**src/rtl/instr_fetch_queue_pkg.sv**
```systemverilog
// Shared fetch-queue definitions: default word width, PC increment, reset PC and word type.
package instr_fetch_queue_pkg;

  localparam int unsigned IFQ_XLEN   = 32;
  localparam int unsigned IFQ_PC_INC = 4;
  localparam logic [IFQ_XLEN-1:0] IFQ_RESET_PC = '0;

  typedef logic [IFQ_XLEN-1:0] ifq_word_t;

endpackage

```
**src/rtl/instr_fetch_queue_if.sv**
```systemverilog
// Fetch-stage bus bundle: imem request/response channel plus decode-side valid/ready output.
interface instr_fetch_queue_if
  import instr_fetch_queue_pkg::*;
#(
  parameter int unsigned XLEN = IFQ_XLEN
) ();

  logic            imem_req_valid;
  logic            imem_req_ready;
  logic [XLEN-1:0] imem_req_addr;
  logic            imem_rsp_valid;
  logic [XLEN-1:0] imem_rsp_data;
  logic            out_valid;
  logic            out_ready;
  logic [XLEN-1:0] out_instr;
  logic [XLEN-1:0] out_pc;

  modport master (
    output imem_req_valid, imem_req_addr, out_valid, out_instr, out_pc,
    input  imem_req_ready, imem_rsp_valid, imem_rsp_data, out_ready
  );

  modport slave (
    input  imem_req_valid, imem_req_addr, out_valid, out_instr, out_pc,
    output imem_req_ready, imem_rsp_valid, imem_rsp_data, out_ready
  );

endinterface

```
**src/rtl/instr_fetch_queue_fifo.sv**
```systemverilog
// ifq_fifo: synchronous FIFO with flush and occupancy count; push and pop may coincide when full.
module ifq_fifo #(
  parameter  int unsigned WIDTH = 32,
  parameter  int unsigned DEPTH = 4,
  localparam int unsigned AW    = (DEPTH > 1) ? $clog2(DEPTH) : 1,
  localparam int unsigned CW    = $clog2(DEPTH + 1)
) (
  input  logic             clk,
  input  logic             rst_n,
  input  logic             i_push,
  input  logic [WIDTH-1:0] i_data,
  input  logic             i_pop,
  input  logic             i_flush,
  output logic [WIDTH-1:0] o_data,
  output logic [CW-1:0]    o_count
);

  logic [WIDTH-1:0] r_mem [DEPTH];
  logic [AW-1:0]    r_rd_ptr;
  logic [AW-1:0]    r_wr_ptr;
  logic [CW-1:0]    r_count;
  logic             w_pop;
  logic             w_push;

  function automatic logic [AW-1:0] next_ptr(input logic [AW-1:0] p);
    return (p == AW'(DEPTH - 1)) ? '0 : p + AW'(1);
  endfunction

  assign w_pop   = i_pop & (r_count != '0);
  assign w_push  = i_push & ((r_count != CW'(DEPTH)) | w_pop);
  assign o_data  = r_mem[r_rd_ptr];
  assign o_count = r_count;

  always_ff @(posedge clk or negedge rst_n) begin
    if (!rst_n) begin
      r_rd_ptr <= '0;
      r_wr_ptr <= '0;
      r_count  <= '0;
      for (int i = 0; i < int'(DEPTH); i++) r_mem[i] <= '0;
    end else if (i_flush) begin
      r_rd_ptr <= '0;
      r_wr_ptr <= '0;
      r_count  <= '0;
    end else begin
      if (w_push) begin
        r_mem[r_wr_ptr] <= i_data;
        r_wr_ptr        <= next_ptr(r_wr_ptr);
      end
      if (w_pop) r_rd_ptr <= next_ptr(r_rd_ptr);
      r_count <= r_count + CW'(w_push) - CW'(w_pop);
    end
  end

endmodule

```
**src/rtl/instr_fetch_queue.sv**
```systemverilog
// Fetch stage: PC generator with credit-limited imem requests, in-order instruction queue,
// redirect flush with in-flight discard, and halt. IFQ_PERF_CNT_EN adds fetch/flush/drop counters.
module instr_fetch_queue
  import instr_fetch_queue_pkg::*;
#(
  parameter int unsigned    XLEN      = IFQ_XLEN,
  parameter int unsigned    DEPTH     = 4,
  parameter int unsigned    MAX_OUTST = 2,
  parameter logic [XLEN-1:0] RESET_PC = XLEN'(IFQ_RESET_PC)
) (
  input  logic               clk,
  input  logic               rst_n,
  input  logic               halt,
  input  logic               branch_en,
  input  logic [XLEN-1:0]    branch_addr,
  output logic               branch_taken,
`ifdef IFQ_PERF_CNT_EN
  output logic [31:0]        perf_fetch_cnt,
  output logic [31:0]        perf_flush_cnt,
  output logic [31:0]        perf_drop_cnt,
`endif
  instr_fetch_queue_if.master bus
);

  localparam int unsigned QCW = $clog2(DEPTH + 1);
  localparam int unsigned OCW = $clog2(MAX_OUTST + 1);

  logic [XLEN-1:0]   r_fetch_pc;
  logic [OCW-1:0]    r_drop;
  logic              r_req_hold;

  logic [QCW-1:0]    w_q_count;
  logic [OCW-1:0]    w_outst;
  logic [QCW:0]      w_used;
  logic              w_credit;
  logic              w_req_valid;
  logic              w_req_fire;
  logic              w_rsp_drop;
  logic              w_q_push;
  logic [XLEN-1:0]   w_rsp_pc;
  logic [2*XLEN-1:0] w_q_head;
  logic [XLEN-1:0]   w_branch_tgt;

  // Credit: every issued request must already own a queue slot, so responses never stall.
  assign w_used      = (QCW+1)'(w_outst) + (QCW+1)'(w_q_count);
  assign w_credit    = (w_used < (QCW+1)'(DEPTH)) & (w_outst < OCW'(MAX_OUTST));
  assign w_req_valid = ~branch_en & (r_req_hold | (~halt & w_credit));
  assign w_req_fire  = w_req_valid & bus.imem_req_ready;

  // A response is stale if an earlier redirect marked it, or a redirect arrives with it.
  assign w_rsp_drop   = bus.imem_rsp_valid & ((r_drop != '0) | branch_en);
  assign w_q_push     = bus.imem_rsp_valid & ~w_rsp_drop;
  assign w_branch_tgt = branch_addr & ~XLEN'(3);

  assign bus.imem_req_valid = w_req_valid;
  assign bus.imem_req_addr  = r_fetch_pc;
  assign bus.out_valid      = (w_q_count != '0);
  assign bus.out_pc         = w_q_head[2*XLEN-1:XLEN];
  assign bus.out_instr      = w_q_head[XLEN-1:0];

  // In-flight PC tracker; its occupancy doubles as the outstanding-request count.
  ifq_fifo #(.WIDTH(XLEN), .DEPTH(MAX_OUTST)) u_pc_fifo (
    .clk     (clk),
    .rst_n   (rst_n),
    .i_push  (w_req_fire),
    .i_data  (r_fetch_pc),
    .i_pop   (bus.imem_rsp_valid),
    .i_flush (1'b0),
    .o_data  (w_rsp_pc),
    .o_count (w_outst)
  );

  ifq_fifo #(.WIDTH(2*XLEN), .DEPTH(DEPTH)) u_instr_q (
    .clk     (clk),
    .rst_n   (rst_n),
    .i_push  (w_q_push),
    .i_data  ({w_rsp_pc, bus.imem_rsp_data}),
    .i_pop   (bus.out_ready),
    .i_flush (branch_en),
    .o_data  (w_q_head),
    .o_count (w_q_count)
  );

  always_ff @(posedge clk or negedge rst_n) begin
    if (!rst_n) begin
      r_fetch_pc   <= RESET_PC;
      r_drop       <= '0;
      r_req_hold   <= 1'b0;
      branch_taken <= 1'b0;
    end else begin
      r_req_hold   <= w_req_valid & ~bus.imem_req_ready;
      branch_taken <= branch_en;
      if (branch_en) begin
        // Everything still in flight after this cycle's response belongs to the old path.
        r_fetch_pc <= w_branch_tgt;
        r_drop     <= w_outst - OCW'(bus.imem_rsp_valid);
      end else begin
        if (w_req_fire) r_fetch_pc <= r_fetch_pc + XLEN'(IFQ_PC_INC);
        if (w_rsp_drop) r_drop     <= r_drop - OCW'(1);
      end
    end
  end

`ifdef IFQ_PERF_CNT_EN
  always_ff @(posedge clk or negedge rst_n) begin
    if (!rst_n) begin
      perf_fetch_cnt <= '0;
      perf_flush_cnt <= '0;
      perf_drop_cnt  <= '0;
    end else begin
      perf_fetch_cnt <= perf_fetch_cnt + 32'(w_req_fire);
      perf_flush_cnt <= perf_flush_cnt + 32'(branch_en);
      perf_drop_cnt  <= perf_drop_cnt + 32'(w_rsp_drop);
    end
  end
`endif

endmodule

```
**src/flat_wrapper.sv**
```systemverilog
// flat-port wrapper written by rule: the top's interface ports become plain ports
module instr_fetch_queue_flat import instr_fetch_queue_pkg::*;
#(
  parameter int unsigned    XLEN      = IFQ_XLEN,
  parameter int unsigned    DEPTH     = 4,
  parameter int unsigned    MAX_OUTST = 2,
  parameter logic [XLEN-1:0] RESET_PC = XLEN'(IFQ_RESET_PC)
)
  (clk, rst_n, halt, branch_en, branch_addr, branch_taken, bus_imem_req_valid, bus_imem_req_addr, bus_out_valid, bus_out_instr, bus_out_pc, bus_imem_req_ready, bus_imem_rsp_valid, bus_imem_rsp_data, bus_out_ready);
  instr_fetch_queue_if #(.XLEN(XLEN)) bus_i ();
  input  logic clk;
  input  logic rst_n;
  input  logic halt;
  input  logic branch_en;
  input  logic [XLEN-1:0] branch_addr;
  output logic branch_taken;
  output wire logic [$bits(bus_i.imem_req_valid)-1:0] bus_imem_req_valid;
  output wire logic [$bits(bus_i.imem_req_addr)-1:0] bus_imem_req_addr;
  output wire logic [$bits(bus_i.out_valid)-1:0] bus_out_valid;
  output wire logic [$bits(bus_i.out_instr)-1:0] bus_out_instr;
  output wire logic [$bits(bus_i.out_pc)-1:0] bus_out_pc;
  input wire logic [$bits(bus_i.imem_req_ready)-1:0] bus_imem_req_ready;
  input wire logic [$bits(bus_i.imem_rsp_valid)-1:0] bus_imem_rsp_valid;
  input wire logic [$bits(bus_i.imem_rsp_data)-1:0] bus_imem_rsp_data;
  input wire logic [$bits(bus_i.out_ready)-1:0] bus_out_ready;
  assign bus_imem_req_valid = bus_i.imem_req_valid;
  assign bus_imem_req_addr = bus_i.imem_req_addr;
  assign bus_out_valid = bus_i.out_valid;
  assign bus_out_instr = bus_i.out_instr;
  assign bus_out_pc = bus_i.out_pc;
  assign bus_i.imem_req_ready = bus_imem_req_ready;
  assign bus_i.imem_rsp_valid = bus_imem_rsp_valid;
  assign bus_i.imem_rsp_data = bus_imem_rsp_data;
  assign bus_i.out_ready = bus_out_ready;
  instr_fetch_queue #(.XLEN(XLEN), .DEPTH(DEPTH), .MAX_OUTST(MAX_OUTST), .RESET_PC(RESET_PC)) u_core (.clk(clk), .rst_n(rst_n), .halt(halt), .branch_en(branch_en), .branch_addr(branch_addr), .branch_taken(branch_taken), .bus(bus_i));
endmodule
```
**config.mk**
```make
export PLATFORM = ihp-sg13g2
export DESIGN_NAME = instr_fetch_queue_flat
export DESIGN_NICKNAME = d
export VERILOG_FILES = /design/src/rtl/instr_fetch_queue_pkg.sv /design/src/rtl/instr_fetch_queue_if.sv /design/src/rtl/instr_fetch_queue_fifo.sv /design/src/rtl/instr_fetch_queue.sv /design/src/flat_wrapper.sv
export SDC_FILE = /design/constraint.sdc
export NUM_CORES = 1
export LEC_CHECK = 0
export BUFFER_PORTS_ARGS = -buffer_cell sg13g2_buf_2
export CORE_ASPECT_RATIO = 0.7
export CORE_MARGIN = 30
export CORE_UTILIZATION = 30
export CTS_BUF_LIST = sg13g2_buf_8
export CTS_CLUSTER_SIZE = 7
export DETAILED_ROUTE_END_ITERATION = 7
export PLACE_DENSITY = 0.45
export SYNTH_ARGS = -nofsm -noshare
export SYNTH_HDL_FRONTEND = slang
export SYNTH_SLANG_ARGS = --single-unit
export TNS_END_PERCENT = 20
```
**constraint.sdc**
```tcl
create_clock -name clk -period 1.6 [get_ports clk]
set_input_delay 0.24 -clock clk [delete_from_list [all_inputs] [get_ports clk]]
set_output_delay 0.24 -clock clk [all_outputs]
set_load 0.01 [all_outputs]
```
## Word level (Yosys, flattened, before mapping)

Cells that the tools add are included.

- Flip-flop bits (word level): 367
- Output and inout port bits: 99
- Logic and storage cells: 98

- $add $sub $neg: 12
- Magnitude comparators: 8
- Equal/unequal tests: 4
- Mux-type cells: 25
- Bitwise gates (word level): 23
- Reduce and logical (&&, ||, !) cells: 10

Operators with widths:

| kind | number |
|---|---|
| bitwise mux 256 bit | 1 |
| 2-to-1 mux 32 bit | 6 |
| 2-to-1 mux 64 bit | 3 |
| binary-select mux 64 bit (select 2 bit) | 1 |
| demux 64 bit (select 2 bit) | 1 |
| bitwise mux 64 bit | 1 |
| adder 32 x 3 -> 32 bit (second input constant) | 1 |
| demux 32 bit (select 1 bit) | 1 |
| 2-to-1 mux 2 bit | 8 |
| nonzero test 2 bit | 6 |
| bitwise AND 1 bit | 11 |
| >= comparator 3 bit (second input constant) | 2 |
| inverter 2 -> 3 bit | 2 |
| adder 2 x 1 -> 2 bit (second input constant) | 2 |
| adder 2 x 3 -> 4 bit | 1 |
| == test 2 bit (second input constant) | 2 |
| >= comparator 2 bit (second input constant) | 2 |
| less-than comparator 4 x 3 -> 1 bit (second input constant) | 1 |
| inverter 1 bit | 4 |
| inverter 1 -> 2 bit | 2 |
| OR 1 bit | 4 |
| subtractor 2 x 1 -> 2 bit | 2 |
| adder 3 x 1 -> 3 bit | 1 |
| less-than comparator 3 x 1 -> 1 bit (second input constant) | 1 |
| 13 further kinds | 16 |

## Logic depth before layout (Yosys ltp)

Gate-level depths: netlist (run 1).

- Depth in word-level cells: 10
- Gate-level depth with buffers: 9
- Depth with buffers taken out: 5

## Modules after synthesis

Synthesis (run 1) repeated with hierarchy kept, for this count alone.

- Cells, all modules: 1,110
- Area, all modules: 30,683.1 um^2

Modules (own cells, without submodules):

| module | instances | cells an instance | area an instance (um^2) |
|---|---|---|---|
| ifq_fifo at u_core.u_instr_q | 1 | 677 | 21,393.6 |
| ifq_fifo at u_core.u_pc_fifo | 1 | 196 | 5,461.3 |
| instr_fetch_queue | 1 | 237 | 3,828.2 |

## Worst setup path before layout (run 1)

OpenSTA, ideal clock, no wires.

- Kind: input port to flip-flop
- Start point: input port branch_en
- End point: register u_core.u_pc_fifo.r_mem[51] (netlist bit)
- Library setup time: 0.122 ns
- Arrival: 1.179 ns
- Slack: 0.299 ns
- Cell stages on the path: 8
- Cells stage by stage: buf_8 nor4_2 a22oi_1 buf_4 nor3_2 nor2b_2 buf_8 mux2_1

- Longest elaborated chain between the ends: 4

RTL lines:

| element | RTL line | RTL |
|---|---|---|
| from (decl) | flat_wrapper.sv:14 | `input logic branch_en;` |
| inverter 1 bit (no source line) | -- |  |
| bitwise AND 1 bit | instr_fetch_queue.sv:47 | `assign w_req_valid = ~branch_en & (r_req_hold \| (~halt & w_credit));` |
| bitwise AND 1 bit | instr_fetch_queue.sv:48 | `assign w_req_fire = w_req_valid & bus.imem_req_ready;` |
| bitwise AND 1 bit | instr_fetch_queue_fifo.sv:30 | `assign w_push = i_push & ((r_count != CW'(DEPTH)) \| w_pop);` |
| to (signal, indexed assignment) | instr_fetch_queue_fifo.sv:46 | `r_mem[r_wr_ptr] <= i_data;` |
| to (decl) | instr_fetch_queue_fifo.sv:18 | `logic [WIDTH-1:0] r_mem [DEPTH];` |

No other way between the ends.
A chain may end at the register's enable or synchronous reset.

## Worst setup path after layout (run 1)

- Start point: register u_core.u_instr_q.r_rd_ptr[0]
- End point: output port bus_out_instr[1]

- Longest elaborated chain between the ends: 4

RTL lines:

| element | RTL line | RTL |
|---|---|---|
| from (decl) | instr_fetch_queue_fifo.sv:19 | `logic [AW-1:0] r_rd_ptr;` |
| from (signal assigned) | instr_fetch_queue_fifo.sv:49 | `if (w_pop) r_rd_ptr <= next_ptr(r_rd_ptr);` |
| inverter 2 -> 3 bit (not written as such) | instr_fetch_queue_fifo.sv:31 | `assign o_data = r_mem[r_rd_ptr];` |
| binary-select mux 64 bit (select 2 bit) | instr_fetch_queue_fifo.sv:31 |  |
| 2-to-1 mux 64 bit (not written as such) (2 in a row) | instr_fetch_queue_fifo.sv:31 |  |
| to (decl) | flat_wrapper.sv:20 | `output wire logic [$bits(bus_i.out_instr)-1:0] bus_out_instr;` |

No other way between the ends. The select of a mux whose other input is x is not followed.

==> results of run 1 <==
==> flip-flops by register name (all words and copies together) (netlist names) <==
name                       count
u_core.bus.imem_req_addr      30
u_core.r_req_hold              1
u_core.u_pc_fifo.r_rd_ptr      1
u_core.u_instr_q.o_count       3
u_core.u_pc_fifo.r_mem        60
u_core.u_pc_fifo.o_count       2
u_core.u_instr_q.r_rd_ptr      2
u_core.branch_taken            1
u_core.u_instr_q.r_mem       248
u_core.r_drop                  2
u_core.u_instr_q.r_wr_ptr      2
u_core.u_pc_fifo.r_wr_ptr      1
==> cells in the mapped netlist (12+ instances only) <==
| library cell | count |
|---|---|
| a21oi_1 | 71 |
| buf_1 | 49 |
| buf_2 | 26 |
| buf_4 | 30 |
| dfrbpq_1 | 353 |
| inv_1 | 12 |
| mux2_1 | 192 |
| mux4_1 | 62 |
| nand2_1 | 123 |
| nand3_1 | 15 |
| nor2_1 | 50 |
| nor2b_1 | 31 |
| nor3_1 | 12 |
| o21ai_1 | 117 |
| xnor2_1 | 17 |
==> through the flow <==
| step | instance area [um2] | hold WS, ps | std cells | util (%) |
|---|---|---|---|---|
| 4_1_cts | 33700 | 23.1 | 1621 | 34.5 |
| 3_5_place_dp | 32100 | 276 | 1553 | 32.9 |
| 2_1_floorplan | 29500 | 262 | 1265 | - |
| 3_3_place_gp | 32100 | 271 | 1551 | 32.9 |
| 5_1_grt | 33800 | 24.0 | 1621 | 34.6 |
| 6_report | 33800 | 68.0 | 1621 | 34.6 |
==> final cells by class <==
type | count | share of cell area (%)
Sequential cell | 353 | 51.2
Clock inverter | 2 | 0.0430
Inverter | 13 | 0.247
Tie cell | 4 | 0.0860
Clock buffer | 65 | 4.54
Timing Repair Buffer | 406 | 12.2
Multi-Input combinational cell | 778 | 31.6
==> cells by family after synthesis <==
| logic type | after synthesis |
|---|---|
| flip-flops | 353 |
| AND/OR/NAND/NOR | 298 |
| multiplexers | 254 |
| AO/OA/AOI/OAI | 202 |
| buffers and inverters | 130 |
| XOR/XNOR | 24 |
| other | 1 |
==> critical path: cells and delay by family (launching register included) <==
kind | cells | cell delay (ps)
buffers and inverters | 3 | 380
multiplexers | 1 | 290
flip-flops | 1 | 220
==> final timing paths <==
kind / to / cells past startpoint
setup / recovery: bus_out_instr[1] / 4
hold / removal: u_core.r_req_hold / 2
setup reg to reg: u_core.u_pc_fifo.r_mem[43] / 7
hold reg to reg: u_core.u_instr_q.r_mem[58] / 2
max in group asynchronous: u_core.u_instr_q.r_mem[63] / 6
min in group asynchronous: u_core.u_instr_q.r_rd_ptr[0] / 2
==> layout by cell type, fill, tap and decap left out, types with 6 or more instances in the layout <==
| master | count |
|---|---|
| nand2b_1 | 7 |
| o21ai_1 | 117 |
| nor3_1 | 12 |
| a21oi_1 | 71 |
| inv_1 | 12 |
| xor2_1 | 7 |
| xnor2_1 | 17 |
| nor2b_1 | 31 |
| dfrbpq_1 | 351 |
| nor4_2 | 6 |
| nand3_1 | 15 |
| buf_1 | 125 |
| mux2_1 | 192 |
| mux4_1 | 62 |
| a21o_1 | 6 |
| buf_4 | 34 |
| and3_1 | 10 |
| nor2_1 | 50 |
| buf_2 | 218 |
| nand4_1 | 11 |
| nor4_1 | 11 |
| nand2_1 | 123 |
| buf_8 | 91 |
==> routing by layer <==
| metal | vias to the layer above | wire length (um) | GRT usage (%) |
|---|---|---|---|
| Metal1 | 5541 | - | - |
| Metal2 | 5070 | 31600 | 13.0 |
| Metal3 | 54 | 30900 | 10.5 |
| Metal4 | 0 | 350 | 0 |
| Metal5 | - | 0 | 0 |
==> power by group through the flow <==
stage | combinational [mW] | sequential (mW) | clock (mW)
floorplan | 3.37 | 16.0 | 0
global placement | 5.38 | 16.3 | 0
detailed placement | 5.42 | 16.3 | 0
CTS | 5.44 | 16.2 | 5.48
global route | 5.89 | 16.4 | 5.81
finish | 5.28 | 16.2 | 5.37
==> what timing repair did <==
action	in CTS	in global routing
gates resized for setup	1	19
setup buffers	1	0
setup endpoints to repair	15	49
pin swaps	1	1
==> results.cfg, run 1 <==
[power_and_ir_drop]
intPower_mw = 21.1
switching_share_pct = 21.3
ir_drop_uv = 8820
seqPwrFrac_pct = 60.3
p_sw_mw = 5.70
power_frac_clock_pct = 20.0
share_comb_of_total_power_pct = 19.7
p_leak_nw = 4190
total_power_mw = 26.8
powerDensity_nw_per_um2 = 794

[setup_path]
slowest_stage = mux4_1
cp_data_required_time_ps = 1360
worst_ep_arrival_time_ps = 1220
worstSetupStartpoint = u_core.u_instr_q.r_rd_ptr[0]
critPathKind = reg -> out
worstSetupEndpointType = output port
crit_path_start_kind = flop
path_max_fanout = 6
reg2reg_slack_ps = 160
r2r-start = u_core.u_instr_q.o_count[2]
cp_cell_sequence = buf_8 -> buf_4 -> mux4_1 -> buf_2
cpPeakStageDelay_ps = 290

[floorplan]
ios = 170
die_x_um = 435
num_rows = 69
dieArea_um2 = 140000
die_h_um = 322
start_util_pct = 30.2
fp.coreArea_um2 = 97500
tap_cells = 0

[cts]
hold_buffers = 0
cts_buffers = 60
clock_tree.buffer_depth = 3
clock-sinks = 353
cts_htree_levels = 3
clockRootBuffer = buf_8
clk_latency_ps = 340
cts.clk_slew.worst_paths_ps = 30
cts_tree = done

[outcome]
status = finished clean

[placement]
finalWeightedCongestion = 0.502
hpwlAfterDp_mm = 48.1
dp_slack_ps = -83.1
port_buffers = 163

[logic_synthesis]
synth_compound_area_share_pct = 6.39
syn_avg_cell_area_um2 = 23.3
synth.area.mux_share_pct = 19.8
ys_ff_latch = 353
synthSimpleGateAreaFrac_pct = 8.85
synth_comb_area_leader = multiplexers
synth_top_area_share_pct = 58.7
synth.distinct_cells = 37
synthFlopType = dfrbpq_1
synth_seq_area_share_pct = 58.7
synth_warnings = 1
yosys.area.top_type = dfrbpq_1
synthTopCellsByArea = dfrbpq_1 59%, mux2_1 12%, mux4_1 8.0%, o21ai_1 3.6%, nand2_1 3.0%
synthXorXnorAreaFrac_pct = 1.18
syn_area_um2 = 29500
syn-instance-count = 1262

[routing]
routedWlPerCell_um = 38.7
drt_iter0_drc = 331
drc = 0
viasPerCell = 6.58
drt-total-wl_mm = 62.8
vias = 10700
first_pass_iters = 5
ant_nets = 0

[global_routing]
grt_max_degree = 9
grt_pass1_wl_mm = 93.4
grt_pass1_vias = 12000
antenna_found_initial = 0
overflow = 0
grt_usage_pct = 5.81

[sta]
worst_slew_pin_slew_ps = 352
finalSetupTns_ps = 0
fin_skew_ps = 18.0
relSlewSlack_pct = 86.0
fin_crit_sh_pct = 91.5
setup_viol = 0
rsz0062_at_grt = yes
drv_fanout = 0
period_needed_ps = 1460
fmax_mhz = 683
setup_slack_ps = 135
finalMaxSlewViolations = 0
hold_violations = 0

[min_path]
hp-class = in -> reg
hold_start = bus_imem_req_ready

[layout]
n_fill_cell = 6110
seqCellArea_um2 = 17300
area_delta_synth_final_pct = 14.6
drive_gt1_share_pct = 22.2
nNetsFinal = 1687
multi_input_area_um2 = 10700
n_antenna_cell = 0

[flow_run]
maxCapViolations = 0
Power figures use the tool's default switching activity.
==> inputs of run 2 (changes only) <==
Settings changed: ABC_AREA set to 1, CAP_MARGIN set to 5.
==> results.cfg, run 2 <==
[outcome]
status = finished, violations left
violations = setup timing

[layout]
n_fill_cell = 6153
final_common_cell = dfrbpq_1
layout_common_cells = 347 x dfrbpq_1, 272 x a21oi_1, 235 x buf_2
n_antenna_cell = 0
stdcell_count = 2046
drive_gt1_share_pct = 20.5
largest-register = u_core.u_instr_q.r_mem
area_delta_synth_final_pct = 20.5
nNetsFinal = 2108
largest_register_ffs = 248

[routing]
viasPerCell = 6.18
wl_metal4_um = 431
first_pass_iters = 5
routedWlPerCell_um = 32.4
dr_wl_metal3_mm = 31.4
drc = 0
wl_metal2_mm = 34.5
ant_nets = 0
drt_iter0_drc = 354
vias = 12600
drt-total-wl_mm = 66.3

[global_routing]
antenna_found_initial = 0
grt_util_metal3_pct = 10.8
grt_usage_pct = 6.17
grt_max_degree = 9
overflow = 0
grt_pass1_vias = 13700
busiest_layer = Metal2
metal2_usage_pct = 14.2
metal4_usage_pct = 0
grt_pass1_wl_mm = 101

[sta]
rsz0062_at_grt = yes
holdWs_ps = 113
relSlewSlack_pct = 89.5
drv_fanout = 0
hold_violations = 0
fmax_mhz = 425
period_needed_ps = 2350
fin_crit_sh_pct = 147
setup_slack_ps = -752
worst_slew_pin_slew_ps = 263
fin_skew_ps = 11.3
setup_viol = 15
finalSetupTns_ps = -7180
finalMaxSlewViolations = 0

[placement]
dp.cells = 1962
hpwlAfterDp_mm = 50.7
port_buffers = 163
finalWeightedCongestion = 0.482

[setup_path]
path_max_fanout = 4
crit_path_start_kind = flop
cp_data_required_time_ps = 1800
worst_ep_arrival_time_ps = 2550
worstSetupEndpointType = flop
critPathKind = reg -> reg

[floorplan]
die_x_um = 433
ios = 170
num_rows = 69
tap_cells = 0
fp.coreArea_um2 = 97200
start_util_pct = 30.1
dieArea_um2 = 139000
die_h_um = 321

[logic_synthesis]
ys_ff_latch = 353
synth_warnings = 1
synth_commonest_cells = 353 x dfrbpq_1, 275 x a21oi_1, 207 x nand2_1
synth_top_area_share_pct = 59.2
yosys.area.top_type = dfrbpq_1
synthTopCellsByArea = dfrbpq_1 59%, mux2_1 9.3%, a21oi_1 8.5%, nand2_1 5.1%, nor2_1 3.9%
syn_avg_cell_area_um2 = 18.2
synth.distinct_cells = 27
synthFlopType = dfrbpq_1
syn-instance-count = 1609
yosysMostFrequentCell = dfrbpq_1
synth_seq_area_share_pct = 59.2
syn_area_um2 = 29200

[cts]
clock-sinks = 353
clk_latency_ps = 330
cts_buffers = 60
cts.clk_slew.worst_paths_ps = 30
cts_tree = done
clockRootBuffer = buf_8
cts_htree_levels = 3
clock_tree.buffer_depth = 3

[power_and_ir_drop]
powerDensity_nw_per_um2 = 819
ir_drop_uv = 9410
total_power_mw = 28.8
p_leak_nw = 4080

[min_path]
hp-class = in -> reg

[flow_run]
maxCapViolations = 0
-- run 2: changes by cell type after synthesis, sizes merged, moves of 6 or more --
cell | before | now
a21oi | 71 | 275
a22oi | 4 | 67
and3 | 10 | 2
buf | 117 | 123
inv | 13 | 86
mux2 | 192 | 150
mux4 | 62 | 0
nand2 | 123 | 208
nand3 | 15 | 8
nor2 | 51 | 157
nor2b | 32 | 5
nor4 | 17 | 2
o21ai | 117 | 107
-- run 2: final timing paths --
| kind | from | endpoint | slack (ps) | cells past startpoint |
|---|---|---|---|---|
| hold reg to reg | u_core.u_pc_fifo.r_mem[47] | u_core.u_pc_fifo.r_mem[47] | 290 | 2 |
| setup reg to reg | u_core.bus.imem_req_addr[4] | u_core.bus.imem_req_addr[29] | -750 | 17 |
| max in group asynchronous | rst_n | u_core.u_instr_q.r_mem[168] | 800 | 4 |
| min in group asynchronous | rst_n | u_core.u_pc_fifo.r_mem[51] | 310 | 2 |
| setup / recovery | u_core.bus.imem_req_addr[4] | u_core.bus.imem_req_addr[29] | -750 | 17 |
| hold / removal | branch_addr[4] | u_core.bus.imem_req_addr[4] | 110 | 3 |
-- run 2: power by group --
group | internal [mW] | total, mW | switching, mW
sequential | 15.6 | 16.6 | 0.932
clock | 3.00 | 5.40 | 2.40
combinational | 3.20 | 6.88 | 3.68
total | 21.8 | 28.8 | 7.01
-- run 2: worst max-delay path: stages (launching register included) --
cell and delay [ps]:
dfrbpq_2 180, nand3_1 120, nor3_2 120, nand4_1 120
buf_2 110, nor3_2 80, nand4_1 160, nor3_2 140
nand4_1 240, buf_4 150, nor3_2 100, nand4_1 140
buf_1 110, nor3_2 140, buf_1 110, nand2b_1 80
a21oi_2 60, o21ai_1 80
-- run 2: cells by family (layout without fill, tap and decap cells) --
group / after synthesis / in the layout / synth area share [%]
other cells: 1 / 4 / 0.0248
flops: 353 / 353 / 59.2
mux: 150 / 150 / 9.32
xor+xnor: 16 / 16 / 0.795
simple gates: 417 / 417 / 10.9
buf+inv: 209 / 643 / 4.73
compound gates: 463 / 463 / 15.0
-- run 2: final cells by class --
cell class / count / area (um2) / area share (%)
multi-input cells: 1046 / 10600 / 30.1
clock buffers: 65 / 1530 / 4.36
inverters: 86 / 512 / 1.45
flip-flops and latches: 353 / 17300 / 49.2
repair buffers: 486 / 5190 / 14.7
tie cells: 4 / 29.0 / 0.0825
clock inverters: 6 / 38.1 / 0.108
-- run 2: through the flow --
step                cell area (um2)  setup WS [ps]  utilization [%]
floorplan                     29200           -556                -
global placement              33000           -786             34.0
detailed placement            33000           -806             34.0
CTS                           34800           -758             35.8
global route                  35200           -983             36.2
finish                        35200           -752             36.2
-- run 2: layer usage --
metal	vias up	share of wire, %
Metal1	6649	-
Metal2	5917	52
Metal3	79	47
Metal4	0	0.65
Metal5	-	0
-- run 2: what timing repair did --
action	CTS	global route
setup buffers	88	9
resized for setup	34	69
hold buffers	0	1
endpoints found under the hold margin	0	1
pin swaps	2	12
setup endpoints to repair	76	129
